[src/rtl/mod_multiplicador_6b.sv]
// mod_multiplicador_6b: registered unsigned array multiplier, low WIDTH bits of A*B plus overflow flag.
module mod_multiplicador_6b #(
    parameter int WIDTH = 6
) (
    input  logic             CLK,
    input  logic             RST,
    input  logic [WIDTH-1:0] A,
    input  logic [WIDTH-1:0] B,
    output logic [WIDTH-1:0] M,
    output logic             OF_MUL
);
    logic [2*WIDTH-1:0] p;
    logic [WIDTH:0]     acc;
    logic               carry;
    logic               pp;
    logic               sum;
    logic [WIDTH-1:0]   m_d, m_q;
    logic               of_d, of_q;
    // Each row ripples the shifted running sum with the next AND row; bit 0 of every row is final.
    always_comb begin
        acc = {1'b0, A & {WIDTH{B[0]}}};
        p = '0;
        p[0] = acc[0];
        carry = 1'b0;
        pp = 1'b0;
        sum = 1'b0;
        for (int i = 1; i < WIDTH; i++) begin
            carry = 1'b0;
            for (int j = 0; j < WIDTH; j++) begin
                pp = A[j] & B[i];
                sum = acc[j+1] ^ pp ^ carry;
                carry = (acc[j+1] & pp) | (carry & (acc[j+1] ^ pp));
                acc[j] = sum;
            end
            acc[WIDTH] = carry;
            p[i] = acc[0];
        end
        p[2*WIDTH-1:WIDTH] = acc[WIDTH:1];
    end
    assign m_d  = p[WIDTH-1:0];
    assign of_d = |p[2*WIDTH-1:WIDTH];
    always_ff @(posedge CLK or posedge RST) begin
        if (RST) begin
            m_q  <= '0;
            of_q <= 1'b0;
        end else begin
            m_q  <= m_d;
            of_q <= of_d;
        end
    end
    assign M      = m_q;
    assign OF_MUL = of_q;
endmodule

[config.mk]
export PLATFORM = asap7
export DESIGN_NAME = mod_multiplicador_6b
export DESIGN_NICKNAME = d
export VERILOG_FILES = /design/src/rtl/mod_multiplicador_6b.sv
export SDC_FILE = /design/constraint.sdc
export NUM_CORES = 1
export LEC_CHECK = 0
export BUFFER_PORTS_ARGS = -buffer_cell BUFx2_ASAP7_75t_R
export CORE_MARGIN = 1
export CORE_UTILIZATION = 40
export CORNER = TC
export DETAILED_ROUTE_END_ITERATION = 8
export PLACE_DENSITY = 0.7
export SYNTH_ARGS = -nofsm -noshare
export SYNTH_HDL_FRONTEND = slang
export SYNTH_SLANG_ARGS = --single-unit
[constraint.sdc]
# times in ps, capacitances in fF
create_clock -name CLK -period 751 [get_ports CLK]
set_input_delay 37.55 -clock CLK [delete_from_list [all_inputs] [get_ports CLK]]
set_output_delay 37.55 -clock CLK [all_outputs]
set_load 1 [all_outputs]
# Word level (Yosys, flattened, before mapping)
# Index checks and enable logic that the tools add are counted.
dict set report totals {
  output_inout_bits 7
  mem_bits_ro 0
  register_bits 7
  mem_bits_rw 0
  latchBits 0
  inputBits 14
  mem_count 0
}
dict set report op_classes {
  n_eq_ne 0
  n_addsub 0
  shift 0
  n_mul 0
  mux 0
  magnitude_cmp 0
  n_bitwise 163
  div_mod_pow 0
  n_reduce_logical 1
}
# operator n
set ops {}
lappend ops {{$and 1x1->1} 84}
lappend ops {{$xor 1x1->1} 54}
lappend ops {{$or 1x1->1} 24}
lappend ops {{$and 6x6->6} 1}
lappend ops {{$reduce_or 6->1} 1}

# Logic depth before layout (Yosys ltp)
# Gate-level depths: netlist (run 1).
dict set report depth {
  depth_word 29
  mapped_depth 22
  ltp_nobuf 21
}

# Worst setup path after synthesis (run 1)
# OpenSTA, ideal clock, no wires.
dict set report synth_timing {
  path_kind {input -> register}
  startpoint {input port A[0]}
  endpoint {register of_q (netlist: OF_MUL)}
  stages 22
  t_arrival_ps 610.9
  setup_ps 8.6
  slack_ps 131.5
  n_path_buf 1
  path_cell_list {BUFx2 > AND2x2 > AND3x1 > INVx1 > FAx1 > FAx1 > INVx1 > FAx1 > INVx1 > FAx1 > INVx1 > FAx1 > INVx1 > FAx1 > INVx1 > FAx1 > INVx1 > FAx1 > AND4x1 > INVx1 > OR4x1 > AO221x2}
}
dict set report synth_between {
  elab_chain_len 29
  word_cells_on_any_way 125
  classes_between {bitwise (124); reduce/logical (1)}
}
# element line
set synth_lines {}
lappend synth_lines {{from (decl)} 7} ;# input logic [WIDTH-1:0] A,
lappend synth_lines {{$and 1x1->1} 30} ;# pp = A[j] & B[i];
lappend synth_lines {{$and 1x1->1 (2 in series)} 32} ;# carry = (acc[j+1] & pp) | (carry & (acc[j+1] ^ pp));
lappend synth_lines {{$or 1x1->1} 32}
lappend synth_lines {{$and 1x1->1 or $xor 1x1->1 (tied branches)} {32, 31}}
lappend synth_lines {{$or 1x1->1 or $xor 1x1->1 (tied branches)} {32, 31}}
lappend synth_lines {{$and 1x1->1 or $xor 1x1->1 (tied branches)} {32, 31}}
lappend synth_lines {{$or 1x1->1 or $xor 1x1->1 (tied branches)} {32, 31}}
lappend synth_lines {{$and 1x1->1 or $xor 1x1->1 (tied branches)} {32, 31}}
lappend synth_lines {{(+13 left out)} -}
lappend synth_lines {{$and 1x1->1 or $xor 1x1->1 (tied branches)} {32, 31}}
lappend synth_lines {{$or 1x1->1 or $xor 1x1->1 (tied branches)} {32, 31}}
lappend synth_lines {{$and 1x1->1} 32}
lappend synth_lines {{$or 1x1->1} 32}
lappend synth_lines {{$and 1x1->1} 32}
lappend synth_lines {{$or 1x1->1} 32}
lappend synth_lines {{$reduce_or 6->1 (*)} 41} ;# assign of_d = |p[2*WIDTH-1:WIDTH];
lappend synth_lines {{named net of_d} 18} ;# logic of_d, of_q;
lappend synth_lines {{to (signal assigned)} 45} ;# of_q <= 1'b0;
lappend synth_lines {{to (signal assigned)} 48} ;# of_q <= of_d;
lappend synth_lines {{to (decl)} 18}
# Mark *: on every way through the listed nets, which the timed path passes. The rest lies on a longest branch.

# Worst setup path after layout (run 1)
# Ends and elaborated chain as after synthesis.

==> out/metrics.yaml, run 1 <==
status: "complete, no violations"
track_usage_pct: 4.90
final_nets: 165
fin_ws_ps: 137
synth_warnings: 1
numCtsBuffers: 3
layout-drive-gt1-share_pct: 37.0
slew_headroom_pct: 79.8
ys_seq_elements: 7
max_stage_delay_ps: 53
gp_congestion: 0.460
start_kind: "primary input"
synth_fa_ha_area_share_pct: 20.1
syn_avg_cell_area_sq_um: 0.113
core-area_sq_um: 30.3
clockBufferDepth: 2
pwr_density_cell_nw_per_um2: 3480
drtIter0Drc: 44
area_delta_synth_final_pct: 20.2
timing.fmax_ghz: 1.63
peakVddDrop_mv: 2.38
die_h_um: 7.66
hold_buffers: 0
postRouteAntennaNets: 0
crit_path_end_kind: "flip-flop"
diodes: 0
critPathBufInv: 9
grt_pass1_vias: 968
grt_util_m3_pct: 10.1
crit_arrival_ps: 644
overflow: 0
vias: 860
setup_viol_count_final: 0
htreeDepth: 1
cp.required_ps: 781
dp_hpwl_um: 183
netlist_area_sq_um: 12.8
cap_viol_max_count: 0
die_area_sq_um: 58.7
synth_area_leaders: "DFFASRHQNx1, FAx1, AND2x2, INVx1, XNOR2x2"
path_delay_family: "adder cells"
min_period_ps: 614
std_cell_rows: 20
fin_setup_tns_ps: 0
path_cells: "BUFx2, AND2x2, AND3x1, INVx1, FAx1, FAx1, INVx1, FAx1, INVx1, FAx1, INVx1, FAx1, INVx1, FAx1, INVx1, FAx1, INVx1, FAx1, AND4x1, INVx1, OR4x1, AO221x2"
worstHoldPathType: "in -> async"
wl_um: 194
synth_xor_area_share_pct: 6.25
first_pass_iters: 3
synth_comb_area_leader: "simple AND/OR/NAND/NOR gates"
synthCells: 114
synth-seq-area-share_pct: 20.7
avgViaCountPerCell: 4.83
p_leak_nw: 9.72
grtUsagem4_pct: 1.84
fill_cells: 194
hold_viol: 0
cts-root-buf: "BUFx2"
yosys.area_share.simple_pct: 26.3
path_class: "in -> reg"
start_util_pct: 42.3
m2_usage_pct: 9.41
boundaryPins: 21
final_cells: 178
grt_busiest_layer: "M3"
wl_per_cell_um: 1.09
yosysTopAreaCellShare_pct: 20.7
dp_cells: 174
fin_total_pwr_mw: 0.0537
drc: 0
worst_pin_slew_ps: 64.6
post_cts_resized: 0
synth.distinct_cells: 22
cp_max_fo: 10
post-place-ws_ps: 92.6
yosys.area.top_type: "DFFASRHQNx1"
synth_compound_area_share_pct: 10.9
placed_cell_area_sq_um: 15.1
clock-sinks: 7
drv_slew: 0
fin_crit_sh_pct: 81.7
port_buffers: 20
critPathSlowestCell: "FAx1"
cts_tree: "built"
grt_max_degree: 12
grt_pass1_wl_um: 378
cts_setup_buffers: 0
clk_pin_slew_worst_paths_ps: 14
fin_area_sq_um: 15.4
rsz0062_at_grt: "false"
dieWidth_um: 7.66
cell type report:
type                            count  area, sq um  area share [%]
Sequential cell                     7         2.65            17.2
Tap cell                           40         1.17            7.56
Multi-Input combinational cell     68         8.15            52.8
Timing Repair Buffer               20         1.46            9.45
Inverter                           32         1.40            9.07
Clock buffer                        4        0.292            1.89
Tie cell                            7        0.306            1.98
Yosys cell counts:
cell type / n
AND2x2: 18
AND3x1: 9
AND4x1: 1
AO21x1: 2
AO221x1: 1
AO221x2: 1
AO22x1: 1
AOI21x1: 3
BUFx2: 4
BUFx6f: 2
DFFASRHQNx1: 7
FAx1: 12
INVx1: 32
MAJx2: 1
NAND2x1: 4
NOR2x1: 3
OA21x2: 2
OAI21x1: 2
OR3x1: 1
OR4x1: 2
TIEHIx1: 1
XNOR2x2: 5
flip-flops by register name, summed over array words and instances, names as in the netlist:
register,cells
OF_MUL,1
M,6
kinds of logic (layout without fill, tap and decap cells):
family | Yosys count | in the layout
DFF | 7 | 7
other | 1 | 7
and+or+nand+nor | 38 | 38
AOI/OAI and AO/OA | 12 | 12
buffers and inverters | 38 | 56
xor gates and xnor gates | 5 | 5
adders and majority gates | 13 | 13
metrics by stage:
stage	util [%]	hold slack (ps)
2_1_floorplan	-	31.1
3_3_place_gp	49.9	50.0
6_report	50.9	9.76
5_1_grt	50.9	10.1
4_1_cts	50.9	9.62
3_5_place_dp	49.9	50.7
report_power, final:
group,switching (mW),total [mW],internal (mW),leakage [nW]
Clock,0.00372,0.00906,0.00534,0.273
Sequential,0.000664,0.0138,0.0131,1.26
Combinational,0.0164,0.0308,0.0144,8.19
worst paths after layout:
check                      from  slack (ps)  depth (start not counted)  endpoint
setup / recovery           A[0]         137                         22    OF_MUL
max in group asynchronous   RST         727                          2      M[0]
hold / removal              RST          10                          2    OF_MUL
min in group CLK           B[4]          26                          3      M[4]
metal layers:
layer  wire (um)  vias up
M7             0        -
M4            17       11
M3           105       27
M5            11        0
M2            60      469
M1             -      353
M6             0        0
layout by cell type (no fill, tap or decap), types with 2 or more instances in the layout:
cell,n
NOR2x1,3
FAx1,12
AND2x2,18
INVx1,32
DFFASRHQNx1,7
AOI21x1,3
XNOR2x2,5
AO21x1,2
AND3x1,9
BUFx2,24
NAND2x1,4
OA21x2,2
OAI21x1,2
TIEHIx1,7
OR4x1,2
Note: power is estimated with default switching activity, not from simulation.
==> run 2, diff against run 1 <==
Clock period 751 ps to 630 ps, I/O delays scaled along.
==> run 2 against run 1 <==
Compared with the run above:
- sequential cell count did not move
- non-clock buffer count grew 3
- sequential share of layout area is 0.29 points lower
- largest cell class unchanged
- largest power group unchanged
==> out/metrics.yaml, run 2 (synthesis gave the netlist of run 1 again) <==
die_area_sq_um: 58.7  # unchanged
pwr_density_cell_nw_per_um2: 4110  # +18%
htreeDepth: 1  # unchanged
grt_pass1_wl_um: 377  # -0.26%
post-place-ws_ps: 12.3  # -80.3 ps
port_buffers: 20  # unchanged
wl_per_cell_um: 1.12  # +2.4%
status: "complete, no violations"
p_leak_nw: 10.0  # +3.2%
mostFrequentLayoutCell: "INVx1"
postRouteAntennaNets: 0  # unchanged
setup_viol_count_final: 0  # unchanged
std_cell_rows: 20  # unchanged
wl_m3_um: 106  # +0.95%
layout_common_cells: "INVx1, BUFx2, AND2x2, FAx1, AND3x1"
grt_max_degree: 10  # -2
overflow: 0  # unchanged
vias: 917  # +6.6%
crit_path_end_kind: "flip-flop"
post-route-util_pct: 51.7  # +0.87 points
die_h_um: 7.66  # unchanged
area_delta_synth_final_pct: 22.3
drv_slew: 0  # unchanged
track_usage_pct: 4.78  # -0.12 points
drtIter0Drc: 15  # -66%
final_nets: 168  # +1.8%
numCtsBuffers: 3  # unchanged
cts-root-buf: "BUFx2"
fill_cells: 184  # -5.2%
path_class: "in -> reg"
dieWidth_um: 7.66  # unchanged
cap_viol_max_count: 0  # unchanged
route.m4.wl_um: 22  # +29%
grt_pass1_vias: 936  # -3.3%
first_pass_iters: 2  # -1
clk_pin_slew_worst_paths_ps: 14  # about the same
whs_ps: 4.05  # -5.71 ps
post_cts_resized: 0  # unchanged
start_util_pct: 42.3  # unchanged
start_kind: "primary input"
hold_buffers: 0  # unchanged
avgViaCountPerCell: 5.07  # +4.9%
rsz0062_at_grt: "false"
clockBufferDepth: 2  # unchanged
worstHoldPathType: "in -> async"
cts_setup_buffers: 0  # unchanged
peakVddDrop_mv: 2.28  # -4.5%
dp_cells: 177  # +1.7%
largest_reg_flops: 6  # unchanged
crit_arrival_ps: 605  # -38 ps
top_layer: "M5"
fin_ws_ps: 53.9  # -83.3 ps
timing.fmax_ghz: 1.74
min_period_ps: 576
diodes: 0  # unchanged
final_cells: 181  # +1.7%
fin_setup_tns_ps: 0  # unchanged
wl_um: 202  # +4.1%
layout-drive-gt1-share_pct: 38.3  # +1.3 points
cp.required_ps: 659  # -121 ps
drc: 0  # unchanged
fin_crit_sh_pct: 91.4
cp-startpoint: "A[0]"
worst_pin_slew_ps: 68.9  # +4.24 ps
dp_hpwl_um: 189  # +3.2%
cp_max_fo: 3  # -7
wl_m2_um: 65  # +8.3%
clock-sinks: 7  # unchanged
boundaryPins: 21  # unchanged
cts_tree: "built"
hold_viol: 0  # unchanged
slew_headroom_pct: 78.5  # -1.3 points
core-area_sq_um: 30.3  # unchanged
gp_congestion: 0.463  # +0.70%
[run 2: cell types whose count changed in the layout (fill, tap and decap cells not counted)]
cell   change
BUFx3      +3
[run 2: path summary, 6_finish.rpt]
check                          to  cells past startpoint
setup / recovery           OF_MUL                     22
hold / removal               M[0]                      2
max in group asynchronous    M[4]                      2
min in group CLK             M[0]                      2
[run 2: stage by stage]
stage          power [mW]  instance area [sq um]
4_1_cts            0.0651                   15.7
5_1_grt            0.0674                   15.7
3_5_place_dp       0.0543                   15.4
2_1_floorplan      0.0473                   13.1
6_report           0.0645                   15.7
3_3_place_gp       0.0539                   15.4
[run 2: cell type report]
cell class              instances  area (sq um)  share of cell area, %
clock buffers                   4         0.292                   1.86
inverters                      32          1.40                   8.92
multi-input cells              68          8.15                   52.0
flip-flops and latches          7          2.65                   16.9
well taps                      40          1.17                   7.43
tie cells                       7         0.306                   1.95
repair buffers                 23          1.72                   11.0
[run 2: power breakdown]
part | internal (mW) | switching [mW]
logic | 0.0175 | 0.0198
registers | 0.0157 | 0.000770
clock network | 0.00637 | 0.00443
total | 0.0396 | 0.0250
[run 2: metal layers]
metal | vias to the layer above | track usage, %
M7 | - | 0
M6 | 0 | 0
M5 | 0 | 1.30
M4 | 10 | 2.05
M3 | 41 | 10.1
M2 | 507 | 9.80
M1 | 359 | -
[run 2: critical path, stage by stage]
cell and delay (ps):
BUFx2 17, AND2x2 22, AND3x1 24, INVx1 13, FAx1 35, FAx1 29, INVx1 21, FAx1 52
INVx1 17, FAx1 23, INVx1 19, FAx1 24, INVx1 18, FAx1 52, INVx1 18, FAx1 19
INVx1 18, FAx1 38, AND4x1 34, INVx1 8, OR4x1 35, AO221x2 35
==> run 3, diff against run 2 <==
Settings changed: PLACE_DENSITY 0.7 to unset.
==> run 3 against run 2 <==
Compared with the run above:
- sequential power about the same
- via count decreased by 3.6%
- critical endpoint unchanged
- sequential cell count unchanged
- global-route usage about the same
- clock-buffer cell count unchanged
- wire length increased by 0.50%
- utilization unchanged
==> out/metrics.yaml, run 3 (synthesis gave the netlist of run 1 again) <==
post_cts_resized: 0  # unchanged
clk_pin_slew_worst_paths_ps: 14  # about the same
layout-drive-gt1-share_pct: 38.3  # unchanged
cts_tree: "built"
cap_viol_max_count: 0  # unchanged
postRouteAntennaNets: 0  # unchanged
fin_crit_sh_pct: 92.2  # +0.77 points
wl_m3_um: 106  # unchanged
dp_hpwl_um: 190  # +0.58%
start_util_pct: 42.3  # unchanged
cp.required_ps: 660  # about the same
cp_max_fo: 3  # unchanged
path_delay_family: "adder cells"
layout_common_cells: "INVx1, BUFx2, AND2x2, FAx1, AND3x1"
std_cell_rows: 20  # unchanged
boundaryPins: 21  # unchanged
max_stage_delay_ps: 54  # +2 ps
cts_setup_buffers: 0  # unchanged
rsz0062_at_grt: "false"
start_kind: "primary input"
core-area_sq_um: 30.3  # unchanged
fill_cells: 195  # +6.0%
crit_arrival_ps: 610  # +5 ps
first_pass_iters: 2  # unchanged
drc: 0  # unchanged
track_usage_pct: 4.79  # +0.011 points
die_area_sq_um: 58.7  # unchanged
grt_pass1_wl_um: 364  # -3.4%
fin_total_pwr_mw: 0.0644  # -0.20%
p_leak_nw: 10.0  # unchanged
die_h_um: 7.66  # unchanged
path_class: "in -> reg"
hold_buffers: 0  # unchanged
timing.fmax_ghz: 1.72  # -0.83%
vias: 884  # -3.6%
route.m4.wl_um: 20  # -9.1%
diodes: 0  # unchanged
clockBufferDepth: 2  # unchanged
gp_congestion: 0.472  # +1.9%
worstHoldPathType: "in -> async"
wl_um: 203  # +0.50%
drtIter0Drc: 16  # +1
final_nets: 168  # unchanged
grt_pass1_vias: 912  # -2.6%
dieWidth_um: 7.66  # unchanged
path_cells: "BUFx2, AND2x2, AND3x1, INVx1, FAx1, FAx1, INVx1, FAx1, INVx1, FAx1, INVx1, FAx1, INVx1, FAx1, INVx1, FAx1, INVx1, FAx1, AND4x1, INVx1, OR4x1, AO221x2"
mostFrequentLayoutCell: "INVx1"
clock-sinks: 7  # unchanged
peakVddDrop_mv: 2.34  # +2.9%
hold_viol: 0  # unchanged
overflow: 0  # unchanged
pwr_density_cell_nw_per_um2: 4110  # -0.20%
wl_m2_um: 65  # unchanged
critPathSlowestCell: "FAx1"
fin_setup_tns_ps: 0  # unchanged
cts-root-buf: "BUFx2"
drv_slew: 0  # unchanged
area_delta_synth_final_pct: 22.3  # unchanged
largest_reg_flops: 6  # unchanged
slew_headroom_pct: 80.4  # +2.0 points
worst_pin_slew_ps: 62.6  # -6.29 ps
status: "complete, no violations"
port_buffers: 20  # unchanged
wl_per_cell_um: 1.12  # +0.50%
crit_path_end_kind: "flip-flop"
min_period_ps: 581  # +4.82 ps
placed_cell_area_sq_um: 15.4  # unchanged
numCtsBuffers: 3  # unchanged
critPathBufInv: 9  # unchanged
grt_max_degree: 10  # unchanged
setup_viol_count_final: 0  # unchanged
htreeDepth: 1  # unchanged
fin_area_sq_um: 15.7  # unchanged
avgViaCountPerCell: 4.88  # -3.6%
-- run 3: through the flow --
step	setup slack [ps]	utilization (%)	cells	hold slack, ps
detailed placement	4.80	50.8	177	44.4
global placement	13.4	50.8	177	44.1
CTS	42.8	51.7	181	3.94
finish	49.1	51.7	181	3.74
global route	11.6	51.7	181	2.75
floorplan	16.5	-	120	25.1
-- run 3: where the power goes --
part / total [mW] / internal [mW] / switching (mW)
Clock: 0.0108 / 0.00637 / 0.00440
Sequential: 0.0164 / 0.0157 / 0.000751
Combinational: 0.0372 / 0.0175 / 0.0197
-- run 3: per-layer routing --
| layer | up-vias | GRT usage (%) | share of wire [%] |
|---|---|---|---|
| M1 | 359 | - | - |
| M2 | 479 | 9.21 | 32 |
| M3 | 34 | 10.2 | 52 |
| M4 | 12 | 1.98 | 9.9 |
| M5 | 0 | 1.95 | 5.4 |
| M6 | 0 | 0 | 0 |
| M7 | - | 0 | 0 |
-- run 3: final timing paths --
| path | end | startpoint | slack (ps) | cells after the start |
|---|---|---|---|---|
| min in group CLK | M[0] | B[0] | 18 | 2 |
| min | M[1] | RST | 4 | 2 |
| max in group asynchronous | M[4] | RST | 612 | 2 |
| max | OF_MUL | A[0] | 49 | 22 |
-- run 3: area by class of cell --
class	instances	area [sq um]	area share (%)
Multi-Input combinational cell	68	8.15	52.0
Sequential cell	7	2.65	16.9
Timing Repair Buffer	23	1.72	11.0
Inverter	32	1.40	8.92
Tap cell	40	1.17	7.43
Tie cell	7	0.306	1.95
Clock buffer	4	0.292	1.86
